--- config.mk ---
export PLATFORM = ihp-sg13g2
export DESIGN_NAME = cpu_trace_emitter_flat
export DESIGN_NICKNAME = d
export VERILOG_FILES = /design/src/rtl/cpu_trace_pkg.sv /design/src/rtl/cpu_trace_emitter_if.sv /design/src/rtl/bin2bcd_seq.sv /design/src/rtl/cpu_trace_emitter.sv /design/src/flat_wrapper.sv
export SDC_FILE = /design/constraint.sdc
export NUM_CORES = 1
export LEC_CHECK = 0
export BUFFER_PORTS_ARGS = -buffer_cell sg13g2_buf_2
export CELL_PAD_IN_SITES_DETAIL_PLACEMENT = 0
export CELL_PAD_IN_SITES_GLOBAL_PLACEMENT = 1
export CORE_ASPECT_RATIO = 0.6
export CORE_MARGIN = 24
export CORE_UTILIZATION = 47
export CTS_CLUSTER_DIAMETER = 60
export DETAILED_ROUTE_END_ITERATION = 8
export GPL_TIMING_DRIVEN = 0
export PLACE_DENSITY = 0.83
export SLEW_MARGIN = 15
export SYNTH_ARGS = -nofsm -noshare
export SYNTH_HDL_FRONTEND = slang
export SYNTH_SLANG_ARGS = --single-unit
--- constraint.sdc ---
create_clock -name clk -period 2.9 [get_ports clk]
set_input_delay 0.145 -clock clk [delete_from_list [all_inputs] [get_ports clk]]
set_output_delay 0.145 -clock clk [all_outputs]
set_load 0.005 [all_outputs]
--- src/rtl/cpu_trace_pkg.sv ---
// Shared constants, state encoding and ASCII helpers for the CPU trace emitter.
package cpu_trace_pkg;

    localparam logic [7:0] ASC_HAT    = 8'h5E;
    localparam logic [7:0] ASC_AT     = 8'h40;
    localparam logic [7:0] ASC_COLON  = 8'h3A;
    localparam logic [7:0] ASC_DOLLAR = 8'h24;
    localparam logic [7:0] ASC_STAR   = 8'h2A;
    localparam logic [7:0] ASC_LT     = 8'h3C;
    localparam logic [7:0] ASC_EQ     = 8'h3D;
    localparam logic [7:0] ASC_HASH   = 8'h23;
    localparam logic [7:0] ASC_SP     = 8'h20;

    localparam logic [13:0] TIME_MAX = 14'd9999;

    typedef enum logic [4:0] {
        ST_IDLE, ST_CONV, ST_HAT, ST_TIME, ST_AT, ST_PC, ST_COLON, ST_SP1, ST_TAG,
        ST_REG, ST_ADDR, ST_SP2, ST_LT, ST_EQ, ST_SP3, ST_DATA, ST_HASH
    } state_t;

    function automatic logic [7:0] hex_ascii(input logic [3:0] nib);
        return (nib < 4'd10) ? (8'h30 + {4'h0, nib}) : (8'h57 + {4'h0, nib});
    endfunction

    function automatic logic [7:0] dec_ascii(input logic [3:0] dig);
        return 8'h30 + {4'h0, dig};
    endfunction

endpackage

--- src/rtl/cpu_trace_emitter_if.sv ---
// Record handshake and character stream of the CPU trace emitter.
interface cpu_trace_emitter_if;
    logic        rec_valid;
    logic        rec_ready;
    logic        rec_kind;
    logic [13:0] rec_time;
    logic [31:0] rec_pc;
    logic [4:0]  rec_reg;
    logic [31:0] rec_addr;
    logic [31:0] rec_data;
    logic [7:0]  char_out;
    logic        char_valid;
    logic        char_ready;
    logic        busy;

    modport slave (
        input  rec_valid, rec_kind, rec_time, rec_pc, rec_reg, rec_addr, rec_data, char_ready,
        output rec_ready, char_out, char_valid, busy
    );

    modport master (
        output rec_valid, rec_kind, rec_time, rec_pc, rec_reg, rec_addr, rec_data, char_ready,
        input  rec_ready, char_out, char_valid, busy
    );
endinterface

--- src/rtl/bin2bcd_seq.sv ---
// Sequential double-dabble: 14-bit binary to four BCD digits, one shift per cycle.
module bin2bcd_seq (
    input  logic            clk,
    input  logic            reset,
    input  logic            start,
    input  logic [13:0]     bin,
    output logic            done,
    output logic [3:0][3:0] bcd
);
    logic [13:0] bin_q, bin_d;
    logic [15:0] bcd_q, bcd_d, adj;
    logic [3:0]  cnt_q, cnt_d;
    logic        done_q, done_d;

    always_comb begin
        adj = bcd_q;
        for (int i = 0; i < 4; i++) begin
            if (bcd_q[i*4 +: 4] >= 4'd5) adj[i*4 +: 4] = bcd_q[i*4 +: 4] + 4'd3;
        end
        bin_d  = bin_q;
        bcd_d  = bcd_q;
        cnt_d  = cnt_q;
        done_d = done_q;
        if (start) begin
            bin_d  = bin;
            bcd_d  = '0;
            cnt_d  = 4'd14;
            done_d = 1'b0;
        end else if (cnt_q != 4'd0) begin
            {bcd_d, bin_d} = {adj, bin_q} << 1;
            cnt_d  = cnt_q - 4'd1;
            done_d = (cnt_q == 4'd1);
        end
    end

    always_ff @(posedge clk) begin
        if (reset) begin
            bin_q  <= '0;
            bcd_q  <= '0;
            cnt_q  <= '0;
            done_q <= 1'b0;
        end else begin
            bin_q  <= bin_d;
            bcd_q  <= bcd_d;
            cnt_q  <= cnt_d;
            done_q <= done_d;
        end
    end

    assign done = done_q;
    assign bcd  = bcd_q;
endmodule

--- src/rtl/cpu_trace_emitter.sv ---
// Serialises one write-back record per handshake into a '^time@pc: ... <= data#' ASCII line.
module cpu_trace_emitter
    import cpu_trace_pkg::*;
(
    input  logic               clk,
    input  logic               reset,
    cpu_trace_emitter_if.slave tr
);
    state_t      state_q, state_d, adv_state;
    logic [2:0]  idx_q, idx_d, adv_idx, tstart;
    logic        kind_q, kind_d;
    logic [31:0] pc_q, pc_d, addr_q, addr_d, data_q, data_d;
    logic [4:0]  reg_q, reg_d;
    logic [7:0]  char_out_q, char_out_d, adv_char;
    logic        char_valid_q, char_valid_d;
    logic        rec_ready, accept, bcd_done;
    logic [13:0] time_clamped;
    logic [3:0][3:0] bcd_dig;
    logic [1:0]  reg_tens;
    logic [3:0]  reg_ones;

    assign rec_ready    = !reset && (state_q == ST_IDLE);
    assign accept       = tr.rec_valid && rec_ready;
    assign time_clamped = (tr.rec_time > TIME_MAX) ? TIME_MAX : tr.rec_time;

    bin2bcd_seq u_bcd (
        .clk   (clk),
        .reset (reset),
        .start (accept),
        .bin   (time_clamped),
        .done  (bcd_done),
        .bcd   (bcd_dig)
    );

    // Leading-zero suppression: start at the highest nonzero digit, else the units digit.
    assign tstart = (bcd_dig[3] != 4'd0) ? 3'd3 :
                    (bcd_dig[2] != 4'd0) ? 3'd2 :
                    (bcd_dig[1] != 4'd0) ? 3'd1 : 3'd0;

    assign reg_tens = (reg_q >= 5'd30) ? 2'd3 : (reg_q >= 5'd20) ? 2'd2 :
                      (reg_q >= 5'd10) ? 2'd1 : 2'd0;
    assign reg_ones = 4'(reg_q - ({reg_tens, 3'b000} + {2'b00, reg_tens, 1'b0}));

    always_comb begin
        adv_state = state_q;
        adv_idx   = idx_q;
        case (state_q)
            ST_HAT:   begin adv_state = ST_TIME; adv_idx = tstart; end
            ST_TIME:  if (idx_q == 3'd0) adv_state = ST_AT; else adv_idx = idx_q - 3'd1;
            ST_AT:    begin adv_state = ST_PC; adv_idx = 3'd7; end
            ST_PC:    if (idx_q == 3'd0) adv_state = ST_COLON; else adv_idx = idx_q - 3'd1;
            ST_COLON: adv_state = ST_SP1;
            ST_SP1:   adv_state = ST_TAG;
            ST_TAG: begin
                if (kind_q) begin
                    adv_state = ST_ADDR;
                    adv_idx   = 3'd7;
                end else begin
                    adv_state = ST_REG;
                    adv_idx   = (reg_q >= 5'd10) ? 3'd1 : 3'd0;
                end
            end
            ST_REG, ST_ADDR: if (idx_q == 3'd0) adv_state = ST_SP2; else adv_idx = idx_q - 3'd1;
            ST_SP2:   adv_state = ST_LT;
            ST_LT:    adv_state = ST_EQ;
            ST_EQ:    adv_state = ST_SP3;
            ST_SP3:   begin adv_state = ST_DATA; adv_idx = 3'd7; end
            ST_DATA:  if (idx_q == 3'd0) adv_state = ST_HASH; else adv_idx = idx_q - 3'd1;
            ST_HASH:  adv_state = ST_IDLE;
            default:  adv_state = state_q;
        endcase
    end

    always_comb begin
        adv_char = 8'h00;
        case (adv_state)
            ST_HAT:   adv_char = ASC_HAT;
            ST_TIME:  adv_char = dec_ascii(bcd_dig[adv_idx[1:0]]);
            ST_AT:    adv_char = ASC_AT;
            ST_PC:    adv_char = hex_ascii(pc_q[{adv_idx, 2'b00} +: 4]);
            ST_COLON: adv_char = ASC_COLON;
            ST_SP1, ST_SP2, ST_SP3: adv_char = ASC_SP;
            ST_TAG:   adv_char = kind_q ? ASC_STAR : ASC_DOLLAR;
            ST_REG:   adv_char = (adv_idx != 3'd0) ? dec_ascii({2'b00, reg_tens}) : dec_ascii(reg_ones);
            ST_ADDR:  adv_char = hex_ascii(addr_q[{adv_idx, 2'b00} +: 4]);
            ST_LT:    adv_char = ASC_LT;
            ST_EQ:    adv_char = ASC_EQ;
            ST_DATA:  adv_char = hex_ascii(data_q[{adv_idx, 2'b00} +: 4]);
            ST_HASH:  adv_char = ASC_HASH;
            default:  adv_char = 8'h00;
        endcase
    end

    always_comb begin
        state_d      = state_q;
        idx_d        = idx_q;
        kind_d       = kind_q;
        pc_d         = pc_q;
        reg_d        = reg_q;
        addr_d       = addr_q;
        data_d       = data_q;
        char_out_d   = char_out_q;
        char_valid_d = char_valid_q;
        case (state_q)
            ST_IDLE: begin
                if (accept) begin
                    kind_d  = tr.rec_kind;
                    pc_d    = tr.rec_pc;
                    reg_d   = tr.rec_reg;
                    addr_d  = tr.rec_addr;
                    data_d  = tr.rec_data;
                    state_d = ST_CONV;
                end
            end
            ST_CONV: begin
                if (bcd_done) begin
                    state_d      = ST_HAT;
                    idx_d        = 3'd0;
                    char_out_d   = ASC_HAT;
                    char_valid_d = 1'b1;
                end
            end
            default: begin
                // The presented character is held until the sink takes it.
                if (char_valid_q && tr.char_ready) begin
                    state_d = adv_state;
                    idx_d   = adv_idx;
                    if (adv_state == ST_IDLE) char_valid_d = 1'b0;
                    else                      char_out_d   = adv_char;
                end
            end
        endcase
    end

    always_ff @(posedge clk) begin
        if (reset) begin
            state_q      <= ST_IDLE;
            idx_q        <= '0;
            kind_q       <= 1'b0;
            pc_q         <= '0;
            reg_q        <= '0;
            addr_q       <= '0;
            data_q       <= '0;
            char_out_q   <= 8'h00;
            char_valid_q <= 1'b0;
        end else begin
            state_q      <= state_d;
            idx_q        <= idx_d;
            kind_q       <= kind_d;
            pc_q         <= pc_d;
            reg_q        <= reg_d;
            addr_q       <= addr_d;
            data_q       <= data_d;
            char_out_q   <= char_out_d;
            char_valid_q <= char_valid_d;
        end
    end

    assign tr.rec_ready  = rec_ready;
    assign tr.char_out   = char_out_q;
    assign tr.char_valid = char_valid_q;
    assign tr.busy       = (state_q != ST_IDLE);
endmodule

--- src/flat_wrapper.sv ---
// flat-port wrapper written by rule: the top's interface ports become plain ports
module cpu_trace_emitter_flat import cpu_trace_pkg::*;
  (clk, reset, tr_rec_valid, tr_rec_kind, tr_rec_time, tr_rec_pc, tr_rec_reg, tr_rec_addr, tr_rec_data, tr_char_ready, tr_rec_ready, tr_char_out, tr_char_valid, tr_busy);
  cpu_trace_emitter_if tr_i ();
  input  logic clk;
  input  logic reset;
  input wire logic [$bits(tr_i.rec_valid)-1:0] tr_rec_valid;
  input wire logic [$bits(tr_i.rec_kind)-1:0] tr_rec_kind;
  input wire logic [$bits(tr_i.rec_time)-1:0] tr_rec_time;
  input wire logic [$bits(tr_i.rec_pc)-1:0] tr_rec_pc;
  input wire logic [$bits(tr_i.rec_reg)-1:0] tr_rec_reg;
  input wire logic [$bits(tr_i.rec_addr)-1:0] tr_rec_addr;
  input wire logic [$bits(tr_i.rec_data)-1:0] tr_rec_data;
  input wire logic [$bits(tr_i.char_ready)-1:0] tr_char_ready;
  output wire logic [$bits(tr_i.rec_ready)-1:0] tr_rec_ready;
  output wire logic [$bits(tr_i.char_out)-1:0] tr_char_out;
  output wire logic [$bits(tr_i.char_valid)-1:0] tr_char_valid;
  output wire logic [$bits(tr_i.busy)-1:0] tr_busy;
  assign tr_i.rec_valid = tr_rec_valid;
  assign tr_i.rec_kind = tr_rec_kind;
  assign tr_i.rec_time = tr_rec_time;
  assign tr_i.rec_pc = tr_rec_pc;
  assign tr_i.rec_reg = tr_rec_reg;
  assign tr_i.rec_addr = tr_rec_addr;
  assign tr_i.rec_data = tr_rec_data;
  assign tr_i.char_ready = tr_char_ready;
  assign tr_rec_ready = tr_i.rec_ready;
  assign tr_char_out = tr_i.char_out;
  assign tr_char_valid = tr_i.char_valid;
  assign tr_busy = tr_i.busy;
  cpu_trace_emitter u_core (.clk(clk), .reset(reset), .tr(tr_i));
endmodule
* Word-level counts from Yosys, hierarchy flattened
Index checks and enable logic that the tools add are counted.
Storage, ports and cells: input bits 120, word-level logic and storage cells 157, register bits 154, output and inout bits 11
Operators by class: muxes and demuxes 48, eq/ne operators 35, $lt $le $gt $ge 12, reductions and logical operators 27, bitwise logic cells 1, shift operators 3, add/subtract/negate cells 17
Operators with widths (number):
- $pmux 8 s13 | 1
- $shiftx 32x6->4 | 3
- $eq 5x4->1 const B | 16
- $pmux 5 s14 | 1
- $mux 8 | 7
- $mux 14 | 3
- $eq 5x3->1 const B | 8
- $add 6x4->7 const A | 5
- $mux 5 | 7
- $mux 4 | 7
- $add 7x4->8 const A | 3
- $mux 3 | 7
- $eq 5x2->1 const B | 4
- $ge 4x3->1 const B | 4
- $pmux 8 s2 | 1
- $reduce_bool 4->1 | 4
- $gt 14x14->1 const B | 1
- $add 4x2->4 const B | 3
- $lt 4x4->1 const B | 3
- $pmux 3 s4 | 1
- $eq 5x5->1 const B | 2
- $ge 5x5->1 const B | 2
- $logic_not 5->1 | 2
- $pmux 5 s2 | 1
- 30 further kinds | 47

* Depth between registers and ports, before layout
Gate-level depths: netlist of run 1.
word-level depth 12, mapped depth 14, gate-level depth less buffers 10

* Hierarchy
Synthesis of run 1 repeated with hierarchy kept, for this count alone.
Unflattened totals: cell total of the unflattened synthesis 1028, area, all modules 16514.1 sq um
By module, submodules not included:
- cpu_trace_emitter | sequential area each 5780.7 sq um, area each 13092.1 sq um, times used 1, cells each 825
- bin2bcd_seq | sequential area each 1714.6 sq um, area each 3421.9 sq um, times used 1, cells each 203

* Least setup slack after synthesis of run 1
Ideal clock, no wire load.
path kind reg2reg, start point reg u_core.state_q[3], end point reg u_core.char_out_q[0] (netlist: u_core.tr.char_out[0]), cell stages (with the launch flop) 15, path slack 0.855 ns, required time 2.760 ns, buffers on the path 4, library setup time 0.140 ns, clock period less this slack 2.045 ns, data arrival time 1.905 ns, path through dfrbpq_1 buf_16 xor2_1 or3_1 nand3_1 buf_4 a22oi_1 buf_4 buf_8 mux2_1 mux4_1 o21ai_1 xnor2_1 a221oi_1 a221oi_1
Between the ends: longest elaborated chain between the ends 10, elaborated cells between the ends (all ways) 72, classes of those cells add/sub (7); order compare (3); eq/ne (33); shift (3); mux (16); bitwise (1); reduce/logical (9)
Ends and longest elaborated chain:
- start, declared | line cpu_trace_emitter.sv:9 | state_t state_q, state_d, adv_state;
- start signal, assigned | line cpu_trace_emitter.sv:147 | state_q <= state_d;
- $eq 5x2->1, or another cell as far along | line cpu_trace_emitter.sv:47 | case (state_q)
- $reduce_or 5->1 (no line) or $reduce_or 2->1 (tied branches)
- $pmux 3 s4 | line cpu_trace_emitter.sv:47
- $shiftx 32x6->4, or another cell as far along | line cpu_trace_emitter.sv:88 | ST_DATA: adv_char = hex_ascii(data_q[{adv_idx, 2'b00} +: 4]);
- $add 7x4->8, or another cell as far along | line cpu_trace_pkg.sv:22 | return (nib < 4'd10) ? (8'h30 + {4'h0, nib}) : (8'h57 + {4'h0, nib});
- $mux 8 or $add 6x4->7 (tied branches) | line cpu_trace_pkg.sv:22, cpu_trace_pkg.sv:26
- $pmux 8 s13 | line cpu_trace_emitter.sv:76 | case (adv_state)
- $mux 8 | line cpu_trace_emitter.sv:128 | if (adv_state == ST_IDLE) char_valid_d = 1'b0;
- $mux 8 | line cpu_trace_emitter.sv:125 | if (char_valid_q && tr.char_ready) begin
- $pmux 8 s2 | line cpu_trace_emitter.sv:104 | case (state_q)
- end signal, assigned | line cpu_trace_emitter.sv:154 | char_out_q <= char_out_d;
- end, declared | line cpu_trace_emitter.sv:14 | logic [7:0] char_out_q, char_out_d, adv_char;
Several ways; a longest one is shown, not always the timed one. The select of a mux whose other input is x is not followed. A chain may end at the register's enable or synchronous reset.

* Final worst setup path of run 1
Ends and elaborated chain as after synthesis.

==> results of run 1 <==
-- worst max-delay path, stage by stage (launching register included) --
cell and delay, ns:
dfrbpq_1 0.21, buf_16 0.09, buf_2 0.12, xor2_1 0.12, buf_2 0.12, or3_1 0.10
nand3_1 0.10, buf_4 0.11, a22oi_1 0.11, buf_4 0.17, buf_8 0.10, buf_1 0.23
mux2_1 0.26, mux4_1 0.26, or2_1 0.16, a221oi_1 0.15, a221oi_1 0.08, a221oi_1 0.15
-- worst paths after layout --
check	start	to	slack [ns]
worst max-delay path	u_core.state_q[3]	u_core.tr.char_out[0]	0.13
worst min-delay path	tr_char_ready	u_core.tr.char_out[3]	0.17
worst max register to register	u_core.state_q[3]	u_core.tr.char_out[0]	0.13
worst min register to register	u_core.tr.char_out[3]	u_core.tr.char_out[3]	0.29
-- cells in the final DEF (no fill, tap or decap), drive strengths merged, types with 49 or more instances in the layout --
| master | count |
|---|---|
| inv | 52 |
| nand2 | 119 |
| o21ai | 140 |
| buf | 349 |
| dlygate4sd3 | 118 |
| tiehi | 153 |
| dfrbpq | 153 |
| nand2b | 108 |
| nor2 | 49 |
| mux2 | 55 |
-- flip-flops by register name (all words and copies together), names as in the netlist --
signal and count:
u_core.reg_q 5, u_core.addr_q 32, u_core.kind_q 1, u_core.pc_q 32
u_core.u_bcd.bin_q 14, u_core.tr.char_out 7, u_core.u_bcd.cnt_q 4, u_core.idx_q 3
u_core.u_bcd.done 1, u_core.tr.char_valid 1, u_core.state_q 5, u_core.data_q 32
u_core.u_bcd.bcd 16
-- power groups by stage --
stage / Combinational (mW) / Sequential, mW / Clock, mW
global route: 1.25 / 3.19 / 2.52
global placement: 0.975 / 3.19 / 0
finish: 1.16 / 3.18 / 2.42
floorplan: 0.720 / 3.18 / 0
CTS: 1.14 / 3.18 / 2.43
detailed placement: 1.04 / 3.20 / 0
-- logic make-up (layout without fill, tap and decap cells) --
| group | after synthesis | in the layout | share of synthesized area |
|---|---|---|---|
| other cells | 2 | 154 | 0.0008783 |
| compound gates | 250 | 250 | 0.1534 |
| buf+inv | 143 | 519 | 0.06917 |
| mux | 76 | 76 | 0.1088 |
| xor+xnor | 9 | 9 | 0.007905 |
| flops | 153 | 153 | 0.4535 |
| simple gates | 398 | 398 | 0.2063 |
-- timing repair --
item	CTS	global route
pin swaps	0	2
setup buffers	0	2
hold buffers	118	0
hold endpoints to repair	116	0
resized for setup	3	7
setup endpoints to repair	6	7
-- final cells by class --
class,instances,area [µm²]
Clock inverter,7,38.10
Tie cell,154,1118
Multi-Input combinational cell,733,7874
Clock buffer,49,1504
Fill cell,1662,11010
Timing Repair Buffer,320,3656
Sequential cell,153,7495
Inverter,45,244.9
Buffer,98,898.1
-- per-stage QoR --
stage / instance area (µm²) / worst slack [ns] / utilization / cells / hold WS (ns)
floorplan: 17630 / 0.8552 / - / 1183 / 0.2406
global placement: 18800 / 0.4144 / 0.5557 / 1312 / 0.2823
detailed placement: 19320 / -0.2132 / 0.5709 / 1383 / 0.2845
CTS: 22790 / -0.05430 / 0.6736 / 1557 / 0.1376
global route: 22830 / -0.02147 / 0.6747 / 1559 / 0.1567
finish: 22830 / 0.1289 / 0.6747 / 1559 / 0.1671
-- per-layer routing --
metal / vias to the layer above / GRT usage
Metal5: - / 0.001096
Metal4: 6 / 0.001333
Metal3: 206 / 0.1874
Metal2: 3991 / 0.2380
Metal1: 4598 / -
==> run summary, run 1 <==
top cell type's share of synthesized area = 0.4535
total global routing track utilization = 0.1057
wire per inst = 29.08 µm
Max Buffers Root-to-Sink = 3
largest net degree at the start of global routing = 17
# IOs = 131
Pint = 5.333 mW
Metal4 WL post-DR = 1.371 mm
post-route ant nets = 0
DRC errors left = 0
Fin. Hold Viols = 0
fin. max-slew vios = 0
ys flop type = dfrbpq_1
# nets final = 1674
vias in the first global route = 9320
FF-to-FF path depth = 17
endpoints failing setup = 0
initial core utilization = 0.4885
initial antenna violation count = 0
Tmin final = 2.771 ns
CTS H-tree lvls = 5
Data required, critical path = 3.13 ns
Clock transition at path regs = 0.03 ns
CP arrival = 3.00 ns
top-count cell post-synth = dfrbpq_1
Net Sw Power = 1.426 mW
clock root buffer = buf_8
Vias = 8801
antenna cell count = 0
Yosys cell types = 35
Lkg Pwr = 846.3 nW
Num CTS Buffers = 49
Slew @ Worst Pin = 0.3841 ns
Initial DRT Pass Iterations = 4
routability cong. = 0.5076
CORE AREA = 33830 µm²
worst skew pair latency = 0.37 ns
peak supply drop = 15.63 mV
Post-synth top cells = 153 x dfrbpq_1, 140 x o21ai_1, 119 x nand2_1
failing checks = fanout limit
hold path cells = 5
max-cap violations = 0
fmax = 360.9 MHz
top sig layer = Metal5
hold crit path type = input port to flip-flop
startpoint types = flip-flop
Initial DRC Count = 518
Clock power frac = 0.358
Final Skew = 0.01056 ns
first-pass GRT wire length = 67.23 mm
status = finished, violations left
Sw Share = 0.2109
n_taps = 0
Post-Synthesis Cells = 1031
setup_tns = 0 ns
PD cells = 296.1 nW/µm²
RSZ-0062 raised after global routing = true
PnR Total Power = 6.759 mW
die width = 290.1 µm
Critical Path Fanout Max = 8
post-synthesis register bit count = 153
Avg Synthesized Cell Area = 16.03 µm²
Rel. slew slack = 0.8468
CTS Sinks = 153
WL Metal2 = 21.73 mm
Die Y = 193.3 µm
Reg power frac = 0.470
share of layout cells above drive strength 1 = 0.1334
P&R area growth vs syn = 38.13%
grt total ovfl = 0
Comb pwr share = 0.172
CP Capture Type = flip-flop
largest cells by area after synthesis = dfrbpq_1 45%, o21ai_1 7.7%, mux2_1 6.0%, nand2b_1 5.9%, nand2_1 5.2%
Metal3 Wirelength = 22.11 mm
Die ar. = 56060 µm²
sequential-to-total area share from yosys stat = 0.4535
max-fanout violation count = 1
Vias/cell = 5.645
Synth Cell Area = 16530 µm²
detailed placer's ending HPWL = 34.57 mm
yosys warns = 1
Tcrit/Tclk final = 0.9556
final wirelength = 45.34 mm
I/O Buffers = 129
CTS tree = built
type of the worst setup path = flip-flop to flip-flop
row cnt = 37
post-synth top area cell = dfrbpq_1
No activity file was read; power rests on OpenSTA's default activity.
==> run 2, diff against run 1 <==
- ABC_AREA: unset -> 1
- CORE_UTILIZATION: 47 -> 45
- PLACE_DENSITY: 0.83 -> 0.82
==> run 2 against run 1 <==
First-iteration DRC count fell by 18%. Total power rose by 31%. Non-clock buffer count fell by 49. Count of clock-buffer cells in the layout did not move. Wire length fell by 4.5%. Highest routed layer unchanged. Sequential cell count did not move. Sequential power rose by 14%. Utilization fell by 4.3 points. Clock skew rose by 0.00054 ns. The run still ends with fanout limit unresolved.
==> run summary, run 2 <==
type of the worst setup path = flip-flop to flip-flop
Post-synth top cells = 245 x nand2_1, 163 x inv_1, 157 x o21ai_1
CTS Sinks = 153
P&R area growth vs syn = 37.63%
xor/xnor share of the synthesized area = 0.001810
largest cells by area after synthesis = dfrbpq_1 47%, nand2_1 11%, o21ai_1 8.9%, nand3_1 7.1%, inv_1 5.5%
startpoint types = flip-flop
fmax = 374.9 MHz
clock root buffer = buf_8
first-pass GRT wire length = 65.23 mm
post-synthesis register bit count = 153
antenna cell count = 0
PD cells = 399.6 nW/µm²
Yosys cell types = 32
wire per inst = 25.63 µm
Fin. Hold Viols = 0
Pint = 6.144 mW
# IOs = 131
Num CTS Buffers = 49
hold crit path type = input port to flip-flop
initial antenna violation count = 0
post-synth top area cell = dfrbpq_1
die width = 291.7 µm
top cell type's share of synthesized area = 0.4673
post-synthesis compound-gate area fraction = 0.1475
most frequent cells in the layout = 245 x nand2_1, 170 x inv_1, 157 x o21ai_1
CP Capture Type = flip-flop
Placement Cell Area = 18710 µm²
n_taps = 0
post-route ant nets = 0
Synth Cell Area = 16040 µm²
CORE AREA = 34960 µm²
Final Skew = 0.01110 ns
routability cong. = 0.5201
RSZ-0062 raised after global routing = false
Comb pwr share = 0.320
ys flop type = dfrbpq_1
Tcrit/Tclk final = 0.9198
CTS tree = built
Final WS setup = 0.2326 ns
Clock power frac = 0.270
failing checks = fanout limit
endpoints failing setup = 0
Lkg Pwr = 944.1 nW
# nets final = 1804
share of layout cells above drive strength 1 = 0.1486
fin. max-slew vios = 0
setup_tns = 0 ns
row cnt = 38
Avg Synthesized Cell Area = 13.54 µm²
CTS H-tree lvls = 5
Max Buffers Root-to-Sink = 3
DRC errors left = 0
Vias = 8970
worst skew pair latency = 0.38 ns
simple-gate area share of the yosys netlist = 0.2716
Net Sw Power = 2.678 mW
Vias/cell = 5.311
largest family of logic cells by synthesized area = simple AND/OR/NAND/NOR gates
Post-Synthesis Cells = 1185
sequential-to-total area share from yosys stat = 0.4673
grt total ovfl = 0
peak supply drop = 8.109 mV
Sw Share = 0.3035
largest net degree at the start of global routing = 17
yosys warns = 1
Reg power frac = 0.410
Largest regs = u_core.addr_q: 32 flops, u_core.data_q: 32 flops, u_core.pc_q: 32 flops
mux share of post-synthesis cell area = 0
vias in the first global route = 9594
total global routing track utilization = 0.1018
I/O Buffers = 128
detailed placer's ending HPWL = 34.20 mm
commonest non-fill, non-tap cell in the layout = nand2_1
max-fanout violation count = 1
Initial DRT Pass Iterations = 5
Place WS = -0.01589 ns
Data required, critical path = 3.15 ns
final wirelength = 43.28 mm
PnR Total Power = 8.823 mW
top-count cell post-synth = nand2_1
initial core utilization = 0.4589
Rel. slew slack = 0.8428
Slew @ Worst Pin = 0.3941 ns
final instance area = 22080 µm²
Initial DRC Count = 424
CP arrival = 2.91 ns
Die ar. = 56670 µm²
Critical Path Fanout Max = 8
Tmin final = 2.667 ns
status = finished, violations left
Clock transition at path regs = 0.03 ns
Die Y = 194.2 µm
max-cap violations = 0
## run 2: final cells by class
type                            instances  area (µm²)
Buffer                                 73       812.9
Clock buffer                           49        1504
Multi-Input combinational cell        787        6759
Clock inverter                          7       38.10
Sequential cell                       153        7495
Fill cell                            1897       12880
Inverter                              170       967.1
Timing Repair Buffer                  296        3384
Tie cell                              154        1118
## run 2: kinds of logic (layout without fill, tap and decap cells)
logic type	count (synthesis)	count (layout)
flip-flops	153	153
AND/OR/NAND/NOR	534	534
XOR/XNOR	2	2
AO/OA/AOI/OAI	251	251
other	2	154
buffers and inverters	243	595
## run 2: per-stage QoR
| step | cells | utilization | hold WS, ns |
|---|---|---|---|
| floorplan | 1337 | - | 0.2444 |
| global placement | 1465 | 0.5237 | 0.2713 |
| detailed placement | 1521 | 0.5353 | 0.2821 |
| CTS | 1687 | 0.6307 | 0.0001017 |
| global route | 1689 | 0.6316 | 0.01184 |
| finish | 1689 | 0.6316 | 0.01210 |
## run 2: final timing paths
kind / start / to / slack, ns / cells past startpoint
setup / recovery: u_core.state_q[1] / u_core.tr.char_out[0] / 0.23 / 22
hold / removal: tr_rec_time[0] / u_core.u_bcd.bin_q[0] / 0.01 / 3
setup reg to reg: u_core.state_q[1] / u_core.tr.char_out[0] / 0.23 / 22
hold reg to reg: u_core.u_bcd.cnt_q[1] / u_core.u_bcd.done / 0.29 / 1
## run 2: per-layer routing
metal	GRT usage	vias up	part of all wire	routed length, µm
Metal3	0.1950	165	0.53	22890
Metal5	0.0001815	-	0.00092	40
Metal4	0.001330	9	0.018	796
Metal1	-	4809	-	-
Metal2	0.2116	3987	0.45	19550
## run 2: what timing repair did
| action | CTS | global route |
|---|---|---|
| endpoints found under the hold margin | 109 | 0 |
| hold buffers | 109 | 0 |
| setup buffers | 1 | 0 |
| gates cloned | 0 | 0 |
| setup endpoints to repair | 1 | 6 |
| gates resized for setup | 0 | 5 |
| pin swaps | 1 | 0 |
## run 2: worst max-delay path, cell delays in order, from the launching register on
cell and delay (ns):
dfrbpq_1 0.18, buf_8 0.07, buf_2 0.13, nor2_2 0.13, nand3_1 0.23, nor2_2 0.11, nor2_1 0.06, buf_4 0.11
nand2_2 0.04, nor2_2 0.03, nand3_1 0.08, buf_8 0.10, buf_2 0.14, buf_8 0.11, buf_1 0.19, nand2_1 0.11
nand3_1 0.07, a21oi_1 0.19, nand2b_1 0.13, nor2_1 0.06, nand3_1 0.09, nor2_1 0.09, a21oi_1 0.08
## run 2: power by group through the flow
stage               clock (mW)  sequential [mW]  combinational (mW)
global route              2.50             3.64                3.13
global placement             0             3.63                2.47
floorplan                    0             3.59                1.76
finish                    2.38             3.62                2.82
detailed placement           0             3.64                2.65
CTS                       2.39             3.61                2.78
==> run 3, diff against run 2 <==
- PLACE_DENSITY: 0.82 -> 0.9
==> run 3 against run 2 <==
The run still ends with fanout limit unresolved. Utilization shrank 0.078 points. Clock skew fell by 0.0015 ns. Worst setup slack worse by 0.024 ns. Total power about the same. Cell area fell by 0.12%. Wire length hardly changed. Global-route usage is essentially flat. Sequential cell count is the same. Critical path depth increased by 1. Die area unchanged. Critical path type unchanged.
==> run summary, run 3 (same netlist as run 2, synthesis figures left out) <==
status = finished, violations left
failing checks = fanout limit
Placement Cell Area = 18730 µm²
I/O Buffers = 128
hold worst-path end = u_core.u_bcd.bin_q[6]
CTS tree = built
hold path start = tr_rec_time[6]
Rel. slew slack = 0.8594
Die ar. = 56670 µm²
Die Y = 194.2 µm
P&R area growth vs syn = 37.46%
startpoint types = flip-flop
Tcrit/Tclk final = 0.9280
Critical Path Fanout Max = 8
Num CTS Buffers = 49
detailed placer's ending HPWL = 33.71 mm
die width = 291.7 µm
post-route ant nets = 0
PD cells = 399.8 nW/µm²
initial antenna violation count = 0
FF-to-FF End = u_core.tr.char_out[2]
Sw Share = 0.3038
antenna cell count = 0
hold path cells = 3
endpoints failing setup = 0
row cnt = 38
n_taps = 0
Net Sw Power = 2.679 mW
wire per inst = 25.65 µm
final wirelength = 43.32 mm
total global routing track utilization = 0.1019
share of layout cells above drive strength 1 = 0.1474
Lkg Pwr = 961.9 nW
CTS H-tree lvls = 5
largest net degree at the start of global routing = 17
fmax = 371.6 MHz
Clock power frac = 0.272
multi-input logic area = 6751 µm²
Pint = 6.136 mW
reg2reg start = u_core.state_q[1]
Largest regs = u_core.addr_q: 32 flops, u_core.data_q: 32 flops, u_core.pc_q: 32 flops
grt total ovfl = 0
max-fanout violation count = 1
commonest non-fill, non-tap cell in the layout = nand2_1
vias in the first global route = 9543
FF-to-FF path depth = 23
Reg power frac = 0.409
Fin. Hold Viols = 0
# IOs = 131
max-cap violations = 0
Final Skew = 0.009593 ns
CP Capture Type = flip-flop
DRC errors left = 0
Initial DRC Count = 530
hold crit path type = input port to flip-flop
peak supply drop = 27.38 mV
RSZ-0062 raised after global routing = false
final instance area = 22050 µm²
Max Buffers Root-to-Sink = 3
Tmin final = 2.691 ns
most frequent cells in the layout = 245 x nand2_1, 170 x inv_1, 157 x o21ai_1
CORE AREA = 34960 µm²
Vias/cell = 5.409
type of the worst setup path = flip-flop to flip-flop
setup_tns = 0 ns
Comb pwr share = 0.318
Clock transition at path regs = 0.03 ns
clock root buffer = buf_8
# nets final = 1804
initial core utilization = 0.4589
register area = 7495 µm²
PnR Total Power = 8.816 mW
Vias = 9135
routability cong. = 0.5179
Initial DRT Pass Iterations = 5
worst skew pair latency = 0.37 ns
r2r setup slk = 0.21 ns
CP arrival = 2.95 ns
Slew @ Worst Pin = 0.3524 ns
Fill cells = 1814
fin. max-slew vios = 0
Data required, critical path = 3.15 ns
first-pass GRT wire length = 65.53 mm
CTS Sinks = 153
==> run 3: layout make-up <==
class | count | share of cell area
Sequential cell | 153 | 0.3399
Multi-Input combinational cell | 787 | 0.3062
Timing Repair Buffer | 296 | 0.1526
Clock buffer | 49 | 0.06821
Tie cell | 154 | 0.05069
Inverter | 170 | 0.04386
Buffer | 73 | 0.03686
Clock inverter | 7 | 0.001728
==> run 3: repair_timing <==
item / in CTS / in global routing
hold endpoints to repair: 105 / 2
setup buffers: 0 / 3
hold buffers: 105 / 2
endpoints found under the setup margin: 0 / 6
gates resized for setup: 0 / 2
==> run 3: worst max path at each step <==
stage	startpoint	to	slack, ns
global route	u_core.state_q[1]	u_core.tr.char_out[2]	0.05
CTS	u_core.state_q[1]	u_core.tr.char_out[2]	0.04
global placement	u_core.state_q[4]	u_core.tr.char_out[2]	0.64
detailed placement	u_core.state_q[1]	u_core.tr.char_out[2]	0.007
finish	u_core.state_q[1]	u_core.tr.char_out[2]	0.21
floorplan	u_core.state_q[4]	u_core.tr.char_out[2]	1.20
==> run 3: power by group through the flow <==
| stage | registers, mW | logic (mW) | clock network (mW) |
|---|---|---|---|
| after floorplan | 3.59 | 1.76 | 0 |
| after global placement | 3.62 | 2.46 | 0 |
| after detailed placement | 3.63 | 2.64 | 0 |
| after CTS | 3.61 | 2.74 | 2.41 |
| after global routing | 3.64 | 3.11 | 2.52 |
| final | 3.61 | 2.81 | 2.40 |
==> run 3: critical path, stage by stage, from the launching register on <==
cell and delay, ns:
dfrbpq_1 0.18, buf_8 0.07, buf_2 0.13, nor2_2 0.13, nand3_1 0.11, buf_4 0.10
nor2_2 0.06, nor2_1 0.05, buf_4 0.10, nand2_2 0.04, nor2_2 0.04, nand3_1 0.08
buf_8 0.10, buf_1 0.22, buf_8 0.15, buf_4 0.09, buf_1 0.18, a21oi_1 0.11
o21ai_1 0.06, a21oi_1 0.17, nor4_1 0.19, nand2_1 0.10, nor2_1 0.09, nor2_1 0.04
==> run 3: stage by stage <==
step	hold WS (ns)	worst slack, ns	cells	util
floorplan	0.2444	1.195	1337	-
global route	0.005544	0.04941	1689	0.6308
CTS	0.004359	0.03629	1684	0.6289
finish	0.01742	0.2087	1689	0.6308
detailed placement	0.2647	0.007336	1523	0.5357
global placement	0.2628	0.6404	1465	0.5237
==> run 3: routing by layer <==
| metal | vias to the layer above | GRT usage | wire [µm] |
|---|---|---|---|
| Metal5 | - | 0.002420 | 400 |
| Metal4 | 20 | 0.0007823 | 1253 |
| Metal3 | 242 | 0.1857 | 21650 |
| Metal2 | 4064 | 0.2219 | 20020 |
| Metal1 | 4809 | - | - |
